**src/rtl/fcore_dma_pkg.sv**
```systemverilog
`default_nettype none
// ============================================================================
//  Module      : fcore_dma_pkg
//  Description : Shared definitions for the fCore DMA read path: the read
//                initiator state encoding, the reserved register address
//                and the default datapath/address widths.
//  Revision    : 1.0 - initial release
// ============================================================================
package fcore_dma_pkg;

    localparam int unsigned c_DEFAULT_DATAPATH_WIDTH = 32;
    localparam int unsigned c_DEFAULT_ADDR_WIDTH     = 8;
    localparam int unsigned c_DEFAULT_MAX_CHANNELS   = 16;
    localparam int unsigned c_DEFAULT_TIMEOUT_CYCLES = 64;

    // The fCore endpoint never answers a read of this address.
    localparam int unsigned c_RESERVED_ADDR = 0;

    typedef enum logic [2:0] {
        IDLE      = 3'd0,
        REQUEST   = 3'd1,
        WAIT_RESP = 3'd2,
        OUTPUT    = 3'd3,
        DONE      = 3'd4
    } fcore_dma_read_state_t;

endpackage : fcore_dma_pkg
`default_nettype wire

```
**src/rtl/fcore_dma_timeout_counter.sv**
```systemverilog
`default_nettype none
// ============================================================================
//  Module      : fcore_dma_timeout_counter
//  Description : Response watchdog. Cleared by load, counts while enable is
//                high, and flags expired during the TIMEOUT_CYCLES-th enabled
//                cycle. Only instantiated when FCORE_DMA_READ_TIMEOUT_EN is
//                defined.
//  Ports       : clock, reset  - clock and synchronous active-high reset
//                load          - clear the count
//                enable        - advance the count
//                expired       - high on the final enabled cycle
//  Revision    : 1.0 - initial release
// ============================================================================
module fcore_dma_timeout_counter
    import fcore_dma_pkg::*;
#(
    parameter int unsigned TIMEOUT_CYCLES = c_DEFAULT_TIMEOUT_CYCLES
) (
    input  logic clock,
    input  logic reset,
    input  logic load,
    input  logic enable,
    output logic expired
);

    localparam int unsigned c_CNT_W = (TIMEOUT_CYCLES > 1) ? $clog2(TIMEOUT_CYCLES) : 1;
    localparam logic [c_CNT_W-1:0] c_LAST = c_CNT_W'(TIMEOUT_CYCLES - 1);

    logic [c_CNT_W-1:0] r_count;

    always_ff @(posedge clock) begin
        if (reset || load) begin
            r_count <= '0;
        end else if (enable && (r_count != c_LAST)) begin
            r_count <= r_count + c_CNT_W'(1);
        end
    end

    assign expired = enable && (r_count == c_LAST);

endmodule : fcore_dma_timeout_counter
`default_nettype wire

```
**src/rtl/fcore_dma_read_initiator.sv**
```systemverilog
`default_nettype none
// ============================================================================
//  Module      : fcore_dma_read_initiator
//  Description : Initiator side of the fCore DMA read protocol. A start pulse
//                sweeps base_address .. base_address+count-1 (mod 2^ADDR_WIDTH),
//                one outstanding read at a time, and forwards each response
//                as a tagged beat (dest = address, tlast on the final one).
//                Address 0 is never requested; it yields data 0.
//  Options     : FCORE_DMA_READ_TIMEOUT_EN - enables the response watchdog;
//                a silent endpoint then yields data 0 and a sticky
//                timeout_error instead of stalling the sweep forever.
//  Ports       : clock, reset                 - clock, sync active-high reset
//                start, n_channels, base_address - sweep command
//                axis_dma_read_request_*      - address stream to endpoint
//                axis_dma_read_response_*     - data from endpoint (ready=1)
//                data_out_*                   - tagged output stream
//                busy, done, timeout_error    - status
//  Revision    : 1.0 - initial release
// ============================================================================
module fcore_dma_read_initiator
    import fcore_dma_pkg::*;
#(
    parameter int unsigned DATAPATH_WIDTH = c_DEFAULT_DATAPATH_WIDTH,
    parameter int unsigned ADDR_WIDTH     = c_DEFAULT_ADDR_WIDTH,
    parameter int unsigned MAX_CHANNELS   = c_DEFAULT_MAX_CHANNELS,
    parameter int unsigned TIMEOUT_CYCLES = c_DEFAULT_TIMEOUT_CYCLES
) (
    input  logic                          clock,
    input  logic                          reset,
    input  logic                          start,
    input  logic [$clog2(MAX_CHANNELS):0] n_channels,
    input  logic [ADDR_WIDTH-1:0]         base_address,
    output logic                          axis_dma_read_request_valid,
    input  logic                          axis_dma_read_request_ready,
    output logic [DATAPATH_WIDTH-1:0]     axis_dma_read_request_data,
    input  logic                          axis_dma_read_response_valid,
    output logic                          axis_dma_read_response_ready,
    input  logic [DATAPATH_WIDTH-1:0]     axis_dma_read_response_data,
    output logic                          data_out_valid,
    input  logic                          data_out_ready,
    output logic [DATAPATH_WIDTH-1:0]     data_out_data,
    output logic [ADDR_WIDTH-1:0]         data_out_dest,
    output logic                          data_out_tlast,
    output logic                          busy,
    output logic                          done,
    output logic                          timeout_error
);

    localparam int unsigned c_CW = $clog2(MAX_CHANNELS) + 1;
    localparam logic [c_CW-1:0]       c_MAX_COUNT = c_CW'(MAX_CHANNELS);
    localparam logic [ADDR_WIDTH-1:0] c_ADDR_ZERO = ADDR_WIDTH'(c_RESERVED_ADDR);

    if ((MAX_CHANNELS < 1) || (TIMEOUT_CYCLES < 1)) begin : g_param_check
        $error("fcore_dma_read_initiator: MAX_CHANNELS and TIMEOUT_CYCLES must be >= 1");
    end

    fcore_dma_read_state_t r_state, w_state_next;

    logic [ADDR_WIDTH-1:0]     r_base, w_base_next;
    logic [c_CW-1:0]           r_count, w_count_next;
    logic [c_CW-1:0]           r_index, w_index_next;
    logic [c_CW-1:0]           w_start_count;
    logic [ADDR_WIDTH-1:0]     w_addr_cur, w_addr_next;
    logic                      w_last_cur, w_last_next;
    logic                      w_out_load;
    logic [DATAPATH_WIDTH-1:0] w_out_load_data;

    logic                      r_req_valid;
    logic [DATAPATH_WIDTH-1:0] r_req_data;
    logic                      r_out_valid;
    logic [DATAPATH_WIDTH-1:0] r_out_data;
    logic [ADDR_WIDTH-1:0]     r_out_dest;
    logic                      r_out_tlast;
    logic                      r_busy;
    logic                      r_done;

`ifdef FCORE_DMA_READ_TIMEOUT_EN
    logic w_timeout_expired;
    logic w_set_error;
    logic w_clear_error;
    logic r_timeout_error;
`endif

    assign w_start_count = (n_channels > c_MAX_COUNT) ? c_MAX_COUNT : n_channels;

    // Address wraps naturally in ADDR_WIDTH bits.
    assign w_addr_cur  = r_base + ADDR_WIDTH'(r_index);
    assign w_addr_next = w_base_next + ADDR_WIDTH'(w_index_next);
    assign w_last_cur  = (r_index == (r_count - c_CW'(1)));
    assign w_last_next = (w_index_next == (w_count_next - c_CW'(1)));

    always_ff @(posedge clock) begin
        if (reset) begin
            r_state <= IDLE;
            r_base  <= '0;
            r_count <= '0;
            r_index <= '0;
        end else begin
            r_state <= w_state_next;
            r_base  <= w_base_next;
            r_count <= w_count_next;
            r_index <= w_index_next;
        end
    end

    always_comb begin
        w_state_next    = r_state;
        w_base_next     = r_base;
        w_count_next    = r_count;
        w_index_next    = r_index;
        w_out_load      = 1'b0;
        w_out_load_data = '0;
`ifdef FCORE_DMA_READ_TIMEOUT_EN
        w_set_error     = 1'b0;
        w_clear_error   = 1'b0;
`endif
        case (r_state)
            IDLE: begin
                if (start) begin
                    w_base_next  = base_address;
                    w_count_next = w_start_count;
                    w_index_next = '0;
`ifdef FCORE_DMA_READ_TIMEOUT_EN
                    w_clear_error = 1'b1;
`endif
                    w_state_next = (w_start_count == '0) ? DONE : REQUEST;
                end
            end
            REQUEST: begin
                if (w_addr_cur == c_ADDR_ZERO) begin
                    // Reserved address: skip the endpoint, emit zero.
                    w_out_load   = 1'b1;
                    w_state_next = OUTPUT;
                end else if (r_req_valid && axis_dma_read_request_ready) begin
                    w_state_next = WAIT_RESP;
                end
            end
            WAIT_RESP: begin
                if (axis_dma_read_response_valid) begin
                    w_out_load      = 1'b1;
                    w_out_load_data = axis_dma_read_response_data;
                    w_state_next    = OUTPUT;
                end
`ifdef FCORE_DMA_READ_TIMEOUT_EN
                else if (w_timeout_expired) begin
                    w_out_load   = 1'b1;
                    w_set_error  = 1'b1;
                    w_state_next = OUTPUT;
                end
`endif
            end
            OUTPUT: begin
                if (data_out_ready) begin
                    if (w_last_cur) begin
                        w_state_next = DONE;
                    end else begin
                        w_index_next = r_index + c_CW'(1);
                        w_state_next = REQUEST;
                    end
                end
            end
            DONE: begin
                w_state_next = IDLE;
            end
            default: begin
                w_state_next = IDLE;
            end
        endcase
    end

    // Every output is registered from the next state so no ready input has a
    // combinational path to a valid output.
    always_ff @(posedge clock) begin
        if (reset) begin
            r_req_valid <= 1'b0;
            r_req_data  <= '0;
            r_out_valid <= 1'b0;
            r_out_data  <= '0;
            r_out_dest  <= '0;
            r_out_tlast <= 1'b0;
            r_busy      <= 1'b0;
            r_done      <= 1'b0;
        end else begin
            r_req_valid <= (w_state_next == REQUEST) && (w_addr_next != c_ADDR_ZERO);
            r_req_data  <= ((w_state_next == REQUEST) && (w_addr_next != c_ADDR_ZERO))
                           ? DATAPATH_WIDTH'(w_addr_next) : '0;
            // r_out_data doubles as the response holding register.
            if (w_out_load) begin
                r_out_data <= w_out_load_data;
            end else if (w_state_next != OUTPUT) begin
                r_out_data <= '0;
            end
            r_out_valid <= (w_state_next == OUTPUT);
            r_out_dest  <= (w_state_next == OUTPUT) ? w_addr_next : '0;
            r_out_tlast <= (w_state_next == OUTPUT) && w_last_next;
            r_busy      <= (w_state_next == REQUEST) || (w_state_next == WAIT_RESP) ||
                           (w_state_next == OUTPUT);
            r_done      <= (w_state_next == DONE);
        end
    end

`ifdef FCORE_DMA_READ_TIMEOUT_EN
    fcore_dma_timeout_counter #(
        .TIMEOUT_CYCLES (TIMEOUT_CYCLES)
    ) u_timeout_counter (
        .clock   (clock),
        .reset   (reset),
        .load    (r_state != WAIT_RESP),
        .enable  (r_state == WAIT_RESP),
        .expired (w_timeout_expired)
    );

    always_ff @(posedge clock) begin
        if (reset) begin
            r_timeout_error <= 1'b0;
        end else if (w_clear_error) begin
            r_timeout_error <= 1'b0;
        end else if (w_set_error) begin
            r_timeout_error <= 1'b1;
        end
    end

    assign timeout_error = r_timeout_error;
`else
    assign timeout_error = 1'b0;
`endif

    assign axis_dma_read_request_valid  = r_req_valid;
    assign axis_dma_read_request_data   = r_req_data;
    assign axis_dma_read_response_ready = 1'b1;
    assign data_out_valid               = r_out_valid;
    assign data_out_data                = r_out_data;
    assign data_out_dest                = r_out_dest;
    assign data_out_tlast               = r_out_tlast;
    assign busy                         = r_busy;
    assign done                         = r_done;

endmodule : fcore_dma_read_initiator
`default_nettype wire

```
**config.mk**
```make
export PLATFORM = ihp-sg13g2
export DESIGN_NAME = fcore_dma_read_initiator
export DESIGN_NICKNAME = d
export VERILOG_FILES = /design/src/rtl/fcore_dma_pkg.sv /design/src/rtl/fcore_dma_timeout_counter.sv /design/src/rtl/fcore_dma_read_initiator.sv
export SDC_FILE = /design/constraint.sdc
export NUM_CORES = 1
export LEC_CHECK = 0
export ABC_AREA = 1
export BUFFER_PORTS_ARGS = -buffer_cell sg13g2_buf_2
export CORE_ASPECT_RATIO = 2
export CORE_MARGIN = 20
export CORE_UTILIZATION = 47
export CTS_CLUSTER_DIAMETER = 200
export DETAILED_ROUTE_END_ITERATION = 12
export GPL_ROUTABILITY_DRIVEN = 0
export PLACE_DENSITY = 0.78
export SLEW_MARGIN = 20
export SYNTH_ARGS = -nofsm -noshare
export SYNTH_HDL_FRONTEND = slang
export SYNTH_SLANG_ARGS = --single-unit
```
**constraint.sdc**
```tcl
create_clock -name clock -period 2.1 [get_ports clock]
set_input_delay 0.525 -clock clock [delete_from_list [all_inputs] [get_ports clock]]
set_output_delay 0.525 -clock clock [all_outputs]
set_load 0.01 [all_outputs]
```
# == Yosys cells after proc, flatten, opt, wreduce, memory -nomap -nowiden ==
# Cells that the tools add are included.
# word_totals
regBits,98
input_bits,51
out_inout_bits,79
word_cells,67
# classes
addsub,5
magnitude_cmp,1
n_eq_ne,10
muxes,24
bitwise,2
reduce_logical,12
# op_table
cell,n
$mux W32,4
$mux W5,6
$mux W3,7
$add A8 B5 Y8,2
$mux W8,2
$eq A3 B2 Y1 const B,4
$pmux W3 S4,1
$eq A5 B5 Y1,2
$pmux W5 S2,1
$sub A5 B1 Y5 const B,2
$logic_not A8 Y1,1
$reduce_bool A8 Y1,1
$eq A3 B1 Y1 const B,2
$add A5 B1 Y5 const B,1
$gt A5 B5 Y1 const B,1
$logic_not A5 Y1,1
$reduce_or A2 Y1,2
$eq A3 B3 Y1 const B,1
$logic_and A1 B1 Y1,3
$logic_not A3 Y1,1
$ne A3 B2 Y1 const B,1
$logic_or A1 B1 Y1,2
$mux W1,2
$not A1 Y1,2
other kinds (2),2

# == Depth between registers and ports, before layout ==
# Gate-level depths: netlist (run 1).
# logic_depth
depth_word,10
mapped_depth,24
depth_no_buf,24

# == Worst setup path before layout (run 1) ==
# No wires, ideal clock.
# synth_path
path_kind,input port to flip-flop
startpoint,input data_out_ready
endpoint,"register r_req_data[0], in the netlist axis_dma_read_request_data[0]"
setup_time_ns,0.125
arrival_ns,1.977
t_required_ns,1.975
setup_slack_ns,-0.002
cell_stages,18
path_buffers,0
path_cell_list,inv_1 -> nor4_2 -> nand3_1 -> inv_1 -> nand3_1 -> nor2_2 -> inv_1 -> nand2_2 -> xnor2_1 -> nand2_1 -> nand2_2 -> nand2_2 -> nand2_2 -> nand3_1 -> nand2b_1 -> nand2_2 -> nor2_2 -> nor3_1
# synth_between
elab_chain_cells,7
elab_cells_between_ends,10
classes_between,add/sub (1); eq/ne (1); mux (4); bitwise (1); reduce/logical (3)
# synth_lines
element,line,rtl
start: declaration,fcore_dma_read_initiator.sv:40,"input logic data_out_ready,"
$mux W5,fcore_dma_read_initiator.sv:153,if (data_out_ready) begin
$pmux W5 S2,fcore_dma_read_initiator.sv:117,case (r_state)
$add A8 B5 Y8,fcore_dma_read_initiator.sv:88,assign w_addr_next = w_base_next + ADDR_WIDTH'(w_index_next);
$reduce_bool A8 Y1,fcore_dma_read_initiator.sv:185,r_req_data <= ((w_state_next == REQUEST) && (w_addr_next != c_ADDR_ZERO))
$logic_and A1 B1 Y1,fcore_dma_read_initiator.sv:185,
$not A1 Y1 (no line),-,
$reduce_or A2 Y1 (no line),-,
end signal: assignment,fcore_dma_read_initiator.sv:185,
end: declaration,fcore_dma_read_initiator.sv:69,logic [DATAPATH_WIDTH-1:0] r_req_data;
# Parallel ways exist; a longest one is shown, timed or not.
# A chain may end at the register's enable or synchronous reset.

# == Worst setup path after layout (run 1) ==
# layout_path
startpoint,register r_count[1]
endpoint,"register r_req_data[5], in the netlist axis_dma_read_request_data[5]"
# layout_between
elab_chain_cells,10
elab_cells_between_ends,14
classes_between,add/sub (2); eq/ne (2); mux (6); bitwise (1); reduce/logical (3)
# layout_lines
element,line,rtl
start: declaration,fcore_dma_read_initiator.sv:60,"logic [c_CW-1:0] r_count, w_count_next;"
start signal: assignment,fcore_dma_read_initiator.sv:101,r_count <= w_count_next;
$sub A5 B1 Y5 (*),fcore_dma_read_initiator.sv:89,assign w_last_cur = (r_index == (r_count - c_CW'(1)));
$eq A5 B5 Y1 (*),fcore_dma_read_initiator.sv:89,
$mux W5,fcore_dma_read_initiator.sv:154,if (w_last_cur) begin
$mux W5,fcore_dma_read_initiator.sv:153,
$pmux W5 S2,fcore_dma_read_initiator.sv:117,
$add A8 B5 Y8,fcore_dma_read_initiator.sv:88,
$reduce_bool A8 Y1,fcore_dma_read_initiator.sv:185,
$logic_and A1 B1 Y1,fcore_dma_read_initiator.sv:185,
$not A1 Y1 (no line),-,
$reduce_or A2 Y1 (no line),-,
# Every way passes the cells marked *; elsewhere a longest branch is shown, timed or not.

==> impl_metrics.tcl, run 1 <==
set metrics [dict create \
    clock_skew_ns 0.0105 \
    r2r_end "axis_dma_read_request_data[5]" \
    via_count 3398 \
    num_io_pins 130 \
    fp.dieH_um 207 \
    clock-sinks 73 \
    drv_cap 0 \
    tns_ns -0.602 \
    path_delay_family "simple AND/OR/NAND/NOR gates" \
    area_growth_pct 41.3 \
    p_int_w 0.00329 \
    syn-cell-area_sq_um 6590 \
    ant_nets 0 \
    post_drt_via_cell_ratio 4.98 \
    drtPass1Iterations 5 \
    slew_headroom 0.890 \
    min_period_ns 2.19 \
    cpMostUsedCell "nor2_2" \
    cp_slowest_stage_delay_ns 0.21 \
    required_ns 2.27 \
    cts_inserted_buffers 17 \
    detail_route.wl_per_cell_um 22.1 \
    synthCells 429 \
    cp-end-kind "flop" \
    grt_max_degree 17 \
    irDropWorstVdd_v 0.00301 \
    drv_fanout 1 \
    hold_class "flop to flop" \
    first_iter_violations 189 \
    violations "fanout limit, setup timing" \
    fmax_mhz 457 \
    post_route_cells_drive_above_1_share 0.229 \
    p_clk_frac 0.402 \
    die_w_um 124 \
    setup_ws_ns -0.0886 \
    min_period_over_period 1.04 \
    final_cells 682 \
    final_cell_mix "buf_2 (108), nor2_1 (75), tiehi (74)" \
    wirelength_mm 15.1 \
    status "complete, but fails checks" \
    cts_tree "built" \
    cp-startpoint "r_count[1]" \
    clk_pin_slew_ns 0.03 \
    dp_hpwl_mm 12.3 \
    port_buffers 103 \
    path_buf_inv 2 \
    core_area_sq_um 13600 \
    grt-ovfl-total 0 \
    cp.depth 21 \
    r2r_slack_ns -0.09 \
    slowest_stage "dfrbpq_2" \
    synth_top_area_frac 0.543 \
    critical_path_class "flop to flop" \
    tapcell.inserted 0 \
    grt_usage 0.0815 \
    grt_pass1_vias 3277 \
    synthTopCellsByArea "dfrbpq_1 (54%), nor2_1 (8.7%), a22oi_1 (5.8%)" \
    place_inst 651 \
    dpl_cell_area_sq_um 8410 \
    clk_latency_ns 0.30 \
    leakage_nw 328 \
    rows 43 \
    yosysSeqAreaShare 0.543 \
    synthFlopType "dfrbpq_1" \
    path_max_fanout 7 \
    design_area_sq_um 9310 \
    drc_errors 0 \
    p_sw_w 0.000735 \
    syn_area_per_cell_sq_um 15.4 \
    cts_hold_buf 0 \
    die-area_sq_um 25700 \
    dp_worst_setup_slack_ns -0.157 \
    rsz0062_at_grt "yes" \
    antenna-diode-count 0 \
    crit_path_end "axis_dma_read_request_data[5]" \
    yosysWarnings 1 \
    synth_area_leader_cell "dfrbpq_1" \
    clockBufferDepth 2 \
    synth.distinct_cells 25 \
    hold_viol 0 \
    p_per_area_nw_per_um2 432 \
    critPathArrivalTime_ns 2.35 \
    startpoint_type "flop" \
    min_from "data_out_data[16]" \
    cts-htree-levels 4 \
    finish.utilization 0.686 \
    synth.ff_latch_count 73 \
    cp_cell_sequence "nor2_2 -> nand2b_2 -> nor2_2 -> nor2b_1 -> nor2_2 -> nor2_2 -> nand2_2 -> nand3_1 -> inv_1 -> nand3_1 -> nor2_2 -> buf_1 -> o21ai_1 -> xnor2_1 -> nand2b_1 -> nand2_1 -> nor2_1 -> nor2b_1 -> nand2_1 -> nor2_2 -> nor3_1" \
    swShare 0.183 \
    tightest_slew_ns 0.276 \
    initial_core_util 0.485 \
    r2r_cells 21 \
    grt_first_pass_wirelength_mm 22.5 \
    final_common_cell "buf_2" \
    r2r_start "r_count[1]" \
    final-setup-viol-count 7 \
    final_nets 728 \
    cts-root-buf "buf_8" \
    drv_slew 0 \
    antenna_found_initial 0 \
    p_seq_frac 0.495 \
    combPwrFrac 0.104 \
]
-- worst register-to-register path: cells and delay by family, from the launching register on --
kind,cells,stage delay [ns]
AO/OA/AOI/OAI,1,0.09
XOR/XNOR,1,0.16
buffers and inverters,2,0.15
flip-flops,1,0.21
AND/OR/NAND/NOR,17,1.46
-- per-layer routing --
metal / vias up / share of wire / wire, um / GRT usage
Metal3: 99 / 0.37 / 5500 / 0.105
Metal2: 1453 / 0.59 / 8870 / 0.238
Metal4: 0 / 0.047 / 706 / 0.00223
Metal1: 1846 / - / - / -
Metal5: - / 0 / 0 / 0
-- power by group through the flow --
stage                     sequential, W  combinational [W]  clock (W)
after floorplan                 0.00201           0.000243          0
after global placement          0.00200           0.000383          0
after detailed placement        0.00200           0.000393          0
after CTS                       0.00199           0.000407    0.00163
after global routing            0.00199           0.000468    0.00170
final                           0.00199           0.000417    0.00162
-- cell usage after synthesis, types with 4 or more instances --
cell / number
nor2_1: 79
dfrbpq_1: 73
nand2_1: 42
buf_1: 41
inv_1: 36
a22oi_1: 35
nand3_1: 19
o21ai_1: 15
a21oi_1: 14
nand2b_1: 13
xnor2_1: 11
nor2b_1: 10
nor3_1: 10
nand2_2: 7
xor2_1: 6
nand4_1: 4
-- cell families after synthesis --
logic type,synth area share
buffers and inverters,0.0760
DFF,0.543
AOI/OAI and AO/OA,0.103
other,0.00220
xor gates and xnor gates,0.0375
and+or+nand+nor,0.238
-- final cells by class --
cell class,count,area [sq um]
clock buffer,17,749
fill,658,4260
inverter,37,209
multi-input combinational,276,2540
clock inverter,7,38.1
tie,99,719
sequential,73,3580
timing repair buffer,173,1480
-- state kept, by name, summed over array words and instances, names as in the netlist --
register,cells
axis_dma_read_request_valid,1
r_count,5
busy,1
r_index,5
data_out_dest,8
data_out_valid,1
r_state,3
axis_dma_read_request_data,8
data_out_data,32
data_out_tlast,1
r_base,8
-- worst min-delay path by stage --
stage / to / slack, ns / cells past startpoint
final: data_out_data[16] / 0.31 / 2
after detailed placement: data_out_data[16] / 0.31 / 2
after global routing: data_out_data[16] / 0.33 / 2
after floorplan: data_out_data[20] / 0.32 / 2
after CTS: data_out_data[16] / 0.31 / 2
after global placement: data_out_data[21] / 0.30 / 2
-- through the flow --
| step | total power (W) | hold WS, ns |
|---|---|---|
| 2_1_floorplan | 0.00225 | 0.316 |
| 6_report | 0.00402 | 0.313 |
| 5_1_grt | 0.00416 | 0.331 |
| 4_1_cts | 0.00403 | 0.313 |
| 3_5_place_dp | 0.00240 | 0.306 |
| 3_3_place_gp | 0.00239 | 0.303 |
-- repair_timing --
| action | in CTS | in global routing |
|---|---|---|
| resized for setup | 10 | 8 |
| pin swaps | 10 | 11 |
| setup buffers | 4 | 4 |
| setup endpoints to repair | 10 | 16 |
| gates cloned | 0 | 0 |
No activity file was read; power rests on OpenSTA's default activity.
==> run 2: changes to the inputs <==
--- a/config.mk
+++ b/config.mk
@@ -9,11 +9,10 @@
 export BUFFER_PORTS_ARGS = -buffer_cell sg13g2_buf_2
 export CORE_ASPECT_RATIO = 2
 export CORE_MARGIN = 20
-export CORE_UTILIZATION = 47
+export CORE_UTILIZATION = 35
 export CTS_CLUSTER_DIAMETER = 200
 export DETAILED_ROUTE_END_ITERATION = 12
 export GPL_ROUTABILITY_DRIVEN = 0
-export PLACE_DENSITY = 0.78
 export SLEW_MARGIN = 20
 export SYNTH_ARGS = -nofsm -noshare
 export SYNTH_HDL_FRONTEND = slang
==> impl_metrics.tcl, run 2 (same netlist as run 1, synthesis figures left out) <==
set metrics [dict create \
    tightest_slew_ns 0.267 \
    largest_reg_flops 32 \
    setup_ws_ns -0.0413 \
    slew_headroom 0.893 \
    clk_latency_ns 0.30 \
    die_w_um 137 \
    cp_cell_sequence "nor2_2 -> nand2b_2 -> nor2_2 -> nor2b_1 -> nor2_1 -> nor2_2 -> nand2_2 -> nand3_1 -> inv_1 -> nand3_1 -> buf_4 -> o21ai_1 -> nand2_2 -> xnor2_1 -> buf_2 -> xor2_1 -> inv_1 -> nand2_1 -> nor2_1 -> nor2b_1 -> nand2_1 -> nor2_2 -> nor2_1" \
    critPathArrivalTime_ns 2.31 \
    area_growth_pct 43.7 \
    wirelength_mm 15.8 \
    clock-sinks 73 \
    final_common_cell "buf_2" \
    fillers 1101 \
    drv_fanout 1 \
    antenna_found_initial 0 \
    tns_ns -0.261 \
    grt_pass1_vias 3324 \
    total_power_w 0.00406 \
    slowest_stage "dfrbpq_2" \
    place_inst 666 \
    num_io_pins 130 \
    final_nets 744 \
    cts_hold_buf 0 \
    clockBufferDepth 2 \
    cpMostUsedCell "nor2_2" \
    final_cells 698 \
    rsz0062_at_grt "yes" \
    grt-ovfl-total 0 \
    initial_core_util 0.361 \
    min_period_ns 2.14 \
    ant_nets 0 \
    grt_usage 0.0681 \
    grt_max_degree 17 \
    drv_slew 0 \
    p_per_area_nw_per_um2 429 \
    post_drt_via_cell_ratio 4.88 \
    drv_cap 0 \
    r2r_slack_ns -0.04 \
    detail_route.wl_per_cell_um 22.6 \
    cp_slowest_stage_delay_ns 0.20 \
    port_buffers 103 \
    first_iter_violations 130 \
    required_ns 2.27 \
    post_route_cells_drive_above_1_share 0.235 \
    hold_class "flop to flop" \
    drc_errors 0 \
    violations "fanout limit, setup timing" \
    leakage_nw 593 \
    die-area_sq_um 32100 \
    path_max_fanout 7 \
    clk_pin_slew_ns 0.03 \
    antenna-diode-count 0 \
    hold_viol 0 \
    fp.dieH_um 234 \
    grt_first_pass_wirelength_mm 23.2 \
    tapcell.inserted 0 \
    hold_depth 2 \
    via_count 3404 \
    core_area_sq_um 18200 \
    dp_worst_setup_slack_ns -0.200 \
    fmax_mhz 467 \
    cts-root-buf "buf_8" \
    startpoint_type "flop" \
    status "complete, but fails checks" \
    min_period_over_period 1.02 \
    r2r_cells 23 \
    rows 50 \
    final_cell_mix "buf_2 (109), buf_1 (77), tiehi (74)" \
    final-setup-viol-count 7 \
    critical_path_class "flop to flop" \
    finish.utilization 0.519 \
    irDropWorstVdd_v 0.0116 \
    dp_hpwl_mm 13.2 \
    cts-htree-levels 4 \
    cts_inserted_buffers 17 \
    cts_tree "built" \
    clock_skew_ns 0.00691 \
    drtPass1Iterations 4 \
    cp-end-kind "flop" \
]
-- run 2: power by group --
part           internal (W)  switching, W
Combinational      0.000183      0.000256
Sequential          0.00197     0.0000221
Clock               0.00115      0.000482
Total               0.00330      0.000760
-- run 2: final timing paths --
path,start,endpoint
min reg2reg,data_out_data[31],data_out_data[31]
max reg2reg,r_count[1],axis_dma_read_request_valid
min,data_out_data[31],data_out_data[31]
max,r_count[1],axis_dma_read_request_valid
-- run 2: per-layer routing --
| layer | wire length, um | up-vias | global-route usage |
|---|---|---|---|
| Metal5 | 0 | - | 0 |
| Metal1 | - | 1873 | - |
| Metal4 | 578 | 0 | 0.00440 |
| Metal2 | 9120 | 1453 | 0.190 |
| Metal3 | 6070 | 78 | 0.0923 |
-- run 2: per-stage QoR --
stage	area (sq um)	hold WS, ns
finish	9470	0.312
global route	9470	0.332
CTS	9400	0.313
detailed placement	8550	0.305
global placement	8550	0.301
floorplan	7290	0.316
-- run 2: final cells by class --
| cell class | instances | area [sq um] | area share |
|---|---|---|---|
| flip-flops and latches | 73 | 3590 | 0.379 |
| multi-input cells | 276 | 2560 | 0.270 |
| repair buffers | 189 | 1610 | 0.170 |
| clock buffers | 17 | 749 | 0.0791 |
| tie cells | 99 | 719 | 0.0759 |
| inverters | 37 | 209 | 0.0220 |
| clock inverters | 7 | 38.1 | 0.00402 |
-- run 2: worst max-delay path, delay by kind of cell, from the launching register on --
family,cells,cell delay (ns)
xor+xnor,2,0.25
compound gates,1,0.07
buf+inv,4,0.33
flops,1,0.20
simple gates,16,1.19
-- run 2: what timing repair did --
item | CTS | global route
endpoints found under the setup margin | 11 | 12
resized for setup | 11 | 12
pin swaps | 6 | 7
setup buffers | 5 | 5
==> run 3: changes to the inputs <==
--- a/config.mk
+++ b/config.mk
@@ -8,7 +8,6 @@
 export ABC_AREA = 1
 export BUFFER_PORTS_ARGS = -buffer_cell sg13g2_buf_2
 export CORE_ASPECT_RATIO = 2
-export CORE_MARGIN = 20
 export CORE_UTILIZATION = 35
 export CTS_CLUSTER_DIAMETER = 200
 export DETAILED_ROUTE_END_ITERATION = 12
==> constraint.sdc (replaced) <==
create_clock -name clock -period 2.54 [get_ports clock]
set_input_delay 0.635 -clock clock [delete_from_list [all_inputs] [get_ports clock]]
set_output_delay 0.635 -clock clock [all_outputs]
set_load 0.01 [all_outputs]
==> impl_metrics.tcl, run 3 (same netlist as run 1, synthesis figures left out) <==
set metrics [dict create \
    wirelength_mm 14.9 \
    drv_fanout 1 \
    use_metal2 0.196 \
    core_area_sq_um 18200 \
    grt_first_pass_wirelength_mm 22.8 \
    first_iter_violations 139 \
    critical_path_class "flop to flop" \
    post_drt_via_cell_ratio 4.96 \
    tightest_slew_ns 0.253 \
    drv_cap 0 \
    drc_errors 0 \
    via_count 3190 \
    dp_hpwl_mm 12.6 \
    r2r_slack_ns 0.21 \
    die_w_um 132 \
    port_buffers 103 \
    initial_core_util 0.361 \
    area_growth_pct 35.8 \
    final-setup-viol-count 0 \
    use_metal3 0.0957 \
    drv_slew 0 \
    cp_cell_sequence "nor2_2 -> nand2b_2 -> nor2_1 -> nor2b_1 -> nor2_1 -> nor2_1 -> nand2_2 -> nand3_1 -> inv_1 -> nand3_1 -> nor2_2 -> inv_1 -> nand2_2 -> xnor2_1 -> nand2_1 -> nand2_2 -> nand2_2 -> nand2_2 -> nand3_1 -> nand2b_1 -> nand2_2 -> nor2_2 -> nor3_1" \
    die-area_sq_um 30200 \
    dpl_cell_area_sq_um 8150 \
    clockBufferDepth 2 \
    final_cell_mix "buf_2 (104), nor2_1 (79), tiehi (74)" \
    min_period_over_period 0.919 \
    final_nets 689 \
    grt_busiest_layer "Metal2" \
    grt-ovfl-total 0 \
    rsz0062_at_grt "no" \
    irDropWorstVdd_v 0.0149 \
    place_inst 618 \
    p_clk_frac 0.405 \
    tns_ns 0 \
    p_per_area_nw_per_um2 367 \
    hold_viol 0 \
    grt_pass1_vias 3307 \
    required_ns 2.71 \
    combPwrFrac 0.096 \
    hold_depth 2 \
    r2r_start "r_count[1]" \
    seqCellArea_sq_um 3580 \
    r2r_end "axis_dma_read_request_data[5]" \
    cts_hold_buf 0 \
    clk_latency_ns 0.29 \
    cp.depth 23 \
    path_max_fanout 7 \
    p_int_w 0.00269 \
    fillers 1112 \
    crit_path_end "axis_dma_read_request_data[5]" \
    swShare 0.181 \
    detail_route.wl_per_cell_um 23.1 \
    cp-end-kind "flop" \
    antenna_found_initial 0 \
    cts_tree "built" \
    hold_ws_ns 0.317 \
    clock_skew_ns 0.00974 \
    multi_input_area_sq_um 2500 \
    ant_nets 0 \
    clock-sinks 73 \
    path_buf_inv 2 \
    gr-usage-metal4 0.00580 \
    cts-root-buf "buf_8" \
    cp-startpoint "r_count[1]" \
    p_seq_frac 0.500 \
    min_period_ns 2.33 \
    leakage_nw 620 \
    slew_headroom 0.899 \
    design_area_sq_um 8950 \
    status "complete, but fails checks" \
    r2r_cells 23 \
    antenna-diode-count 0 \
    drtPass1Iterations 4 \
    tapcell.inserted 0 \
    cts-htree-levels 4 \
    clk_pin_slew_ns 0.03 \
    fp.dieH_um 229 \
    final_common_cell "buf_2" \
    critPathArrivalTime_ns 2.50 \
    cts_inserted_buffers 17 \
    grt_max_degree 17 \
    largest_reg_flops 32 \
    path_delay_family "simple AND/OR/NAND/NOR gates" \
    cp_slowest_stage_delay_ns 0.22 \
    grt_usage 0.0708 \
    slowest_stage "dfrbpq_1" \
    startpoint_type "flop" \
    fmax_mhz 428 \
    p_sw_w 0.000593 \
    hold_class "flop to flop" \
    post_route_cells_drive_above_1_share 0.210 \
    rows 50 \
    finish.utilization 0.491 \
    num_io_pins 130 \
    final_cells 643 \
    violations "fanout limit" \
    cpMostUsedCell "nand2_2" \
]
run 3: power by group through the flow:
| stage | Combinational, W | Sequential (W) | Clock, W |
|---|---|---|---|
| finish | 0.000314 | 0.00164 | 0.00133 |
| global placement | 0.000306 | 0.00166 | 0 |
| CTS | 0.000312 | 0.00164 | 0.00136 |
| floorplan | 0.000201 | 0.00166 | 0 |
| detailed placement | 0.000310 | 0.00166 | 0 |
| global route | 0.000356 | 0.00165 | 0.00140 |
run 3: repair_timing:
action                     4_1_cts  5_1_grt
gates resized for setup          0        1
setup endpoints to repair        0        7
setup buffers                    0        1
run 3: cell type report:
cell class,count,area share
inverter,37,0.0227
tie,99,0.0803
multi-input combinational,276,0.279
clock inverter,7,0.00426
sequential,73,0.400
clock buffer,17,0.0838
timing repair buffer,134,0.130
run 3: per-layer routing:
layer | wire length [um] | vias to the layer above
Metal1 | - | 1760
Metal2 | 8460 | 1351
Metal3 | 5770 | 79
Metal4 | 630 | 0
Metal5 | 0 | -
run 3: worst min path at each step:
| stage | startpoint | end | slack, ns |
|---|---|---|---|
| floorplan | data_out_data[20] | data_out_data[20] | 0.32 |
| global placement | data_out_data[2] | data_out_data[2] | 0.31 |
| detailed placement | data_out_data[22] | data_out_data[22] | 0.31 |
| CTS | data_out_data[22] | data_out_data[22] | 0.32 |
| global route | data_out_data[17] | data_out_data[17] | 0.33 |
| finish | data_out_data[6] | data_out_data[6] | 0.32 |
run 3: metrics by stage:
stage / total power, W / setup WS (ns)
5_1_grt: 0.00341 / 0.00916
3_3_place_gp: 0.00196 / 0.157
3_5_place_dp: 0.00197 / 0.0709
6_report: 0.00329 / 0.205
4_1_cts: 0.00332 / 0.197
2_1_floorplan: 0.00186 / 0.328
run 3: worst register-to-register path, stage delays in order (launching register included):
cell and delay [ns]:
dfrbpq_1 0.22, nor2_2 0.08, nand2b_2 0.08, nor2_1 0.09, nor2b_1 0.04, nor2_1 0.06
nor2_1 0.08, nand2_2 0.05, nand3_1 0.13, inv_1 0.06, nand3_1 0.19, nor2_2 0.13
inv_1 0.07, nand2_2 0.05, xnor2_1 0.12, nand2_1 0.11, nand2_2 0.05, nand2_2 0.06
nand2_2 0.06, nand3_1 0.12, nand2b_1 0.09, nand2_2 0.07, nor2_2 0.13, nor3_1 0.06
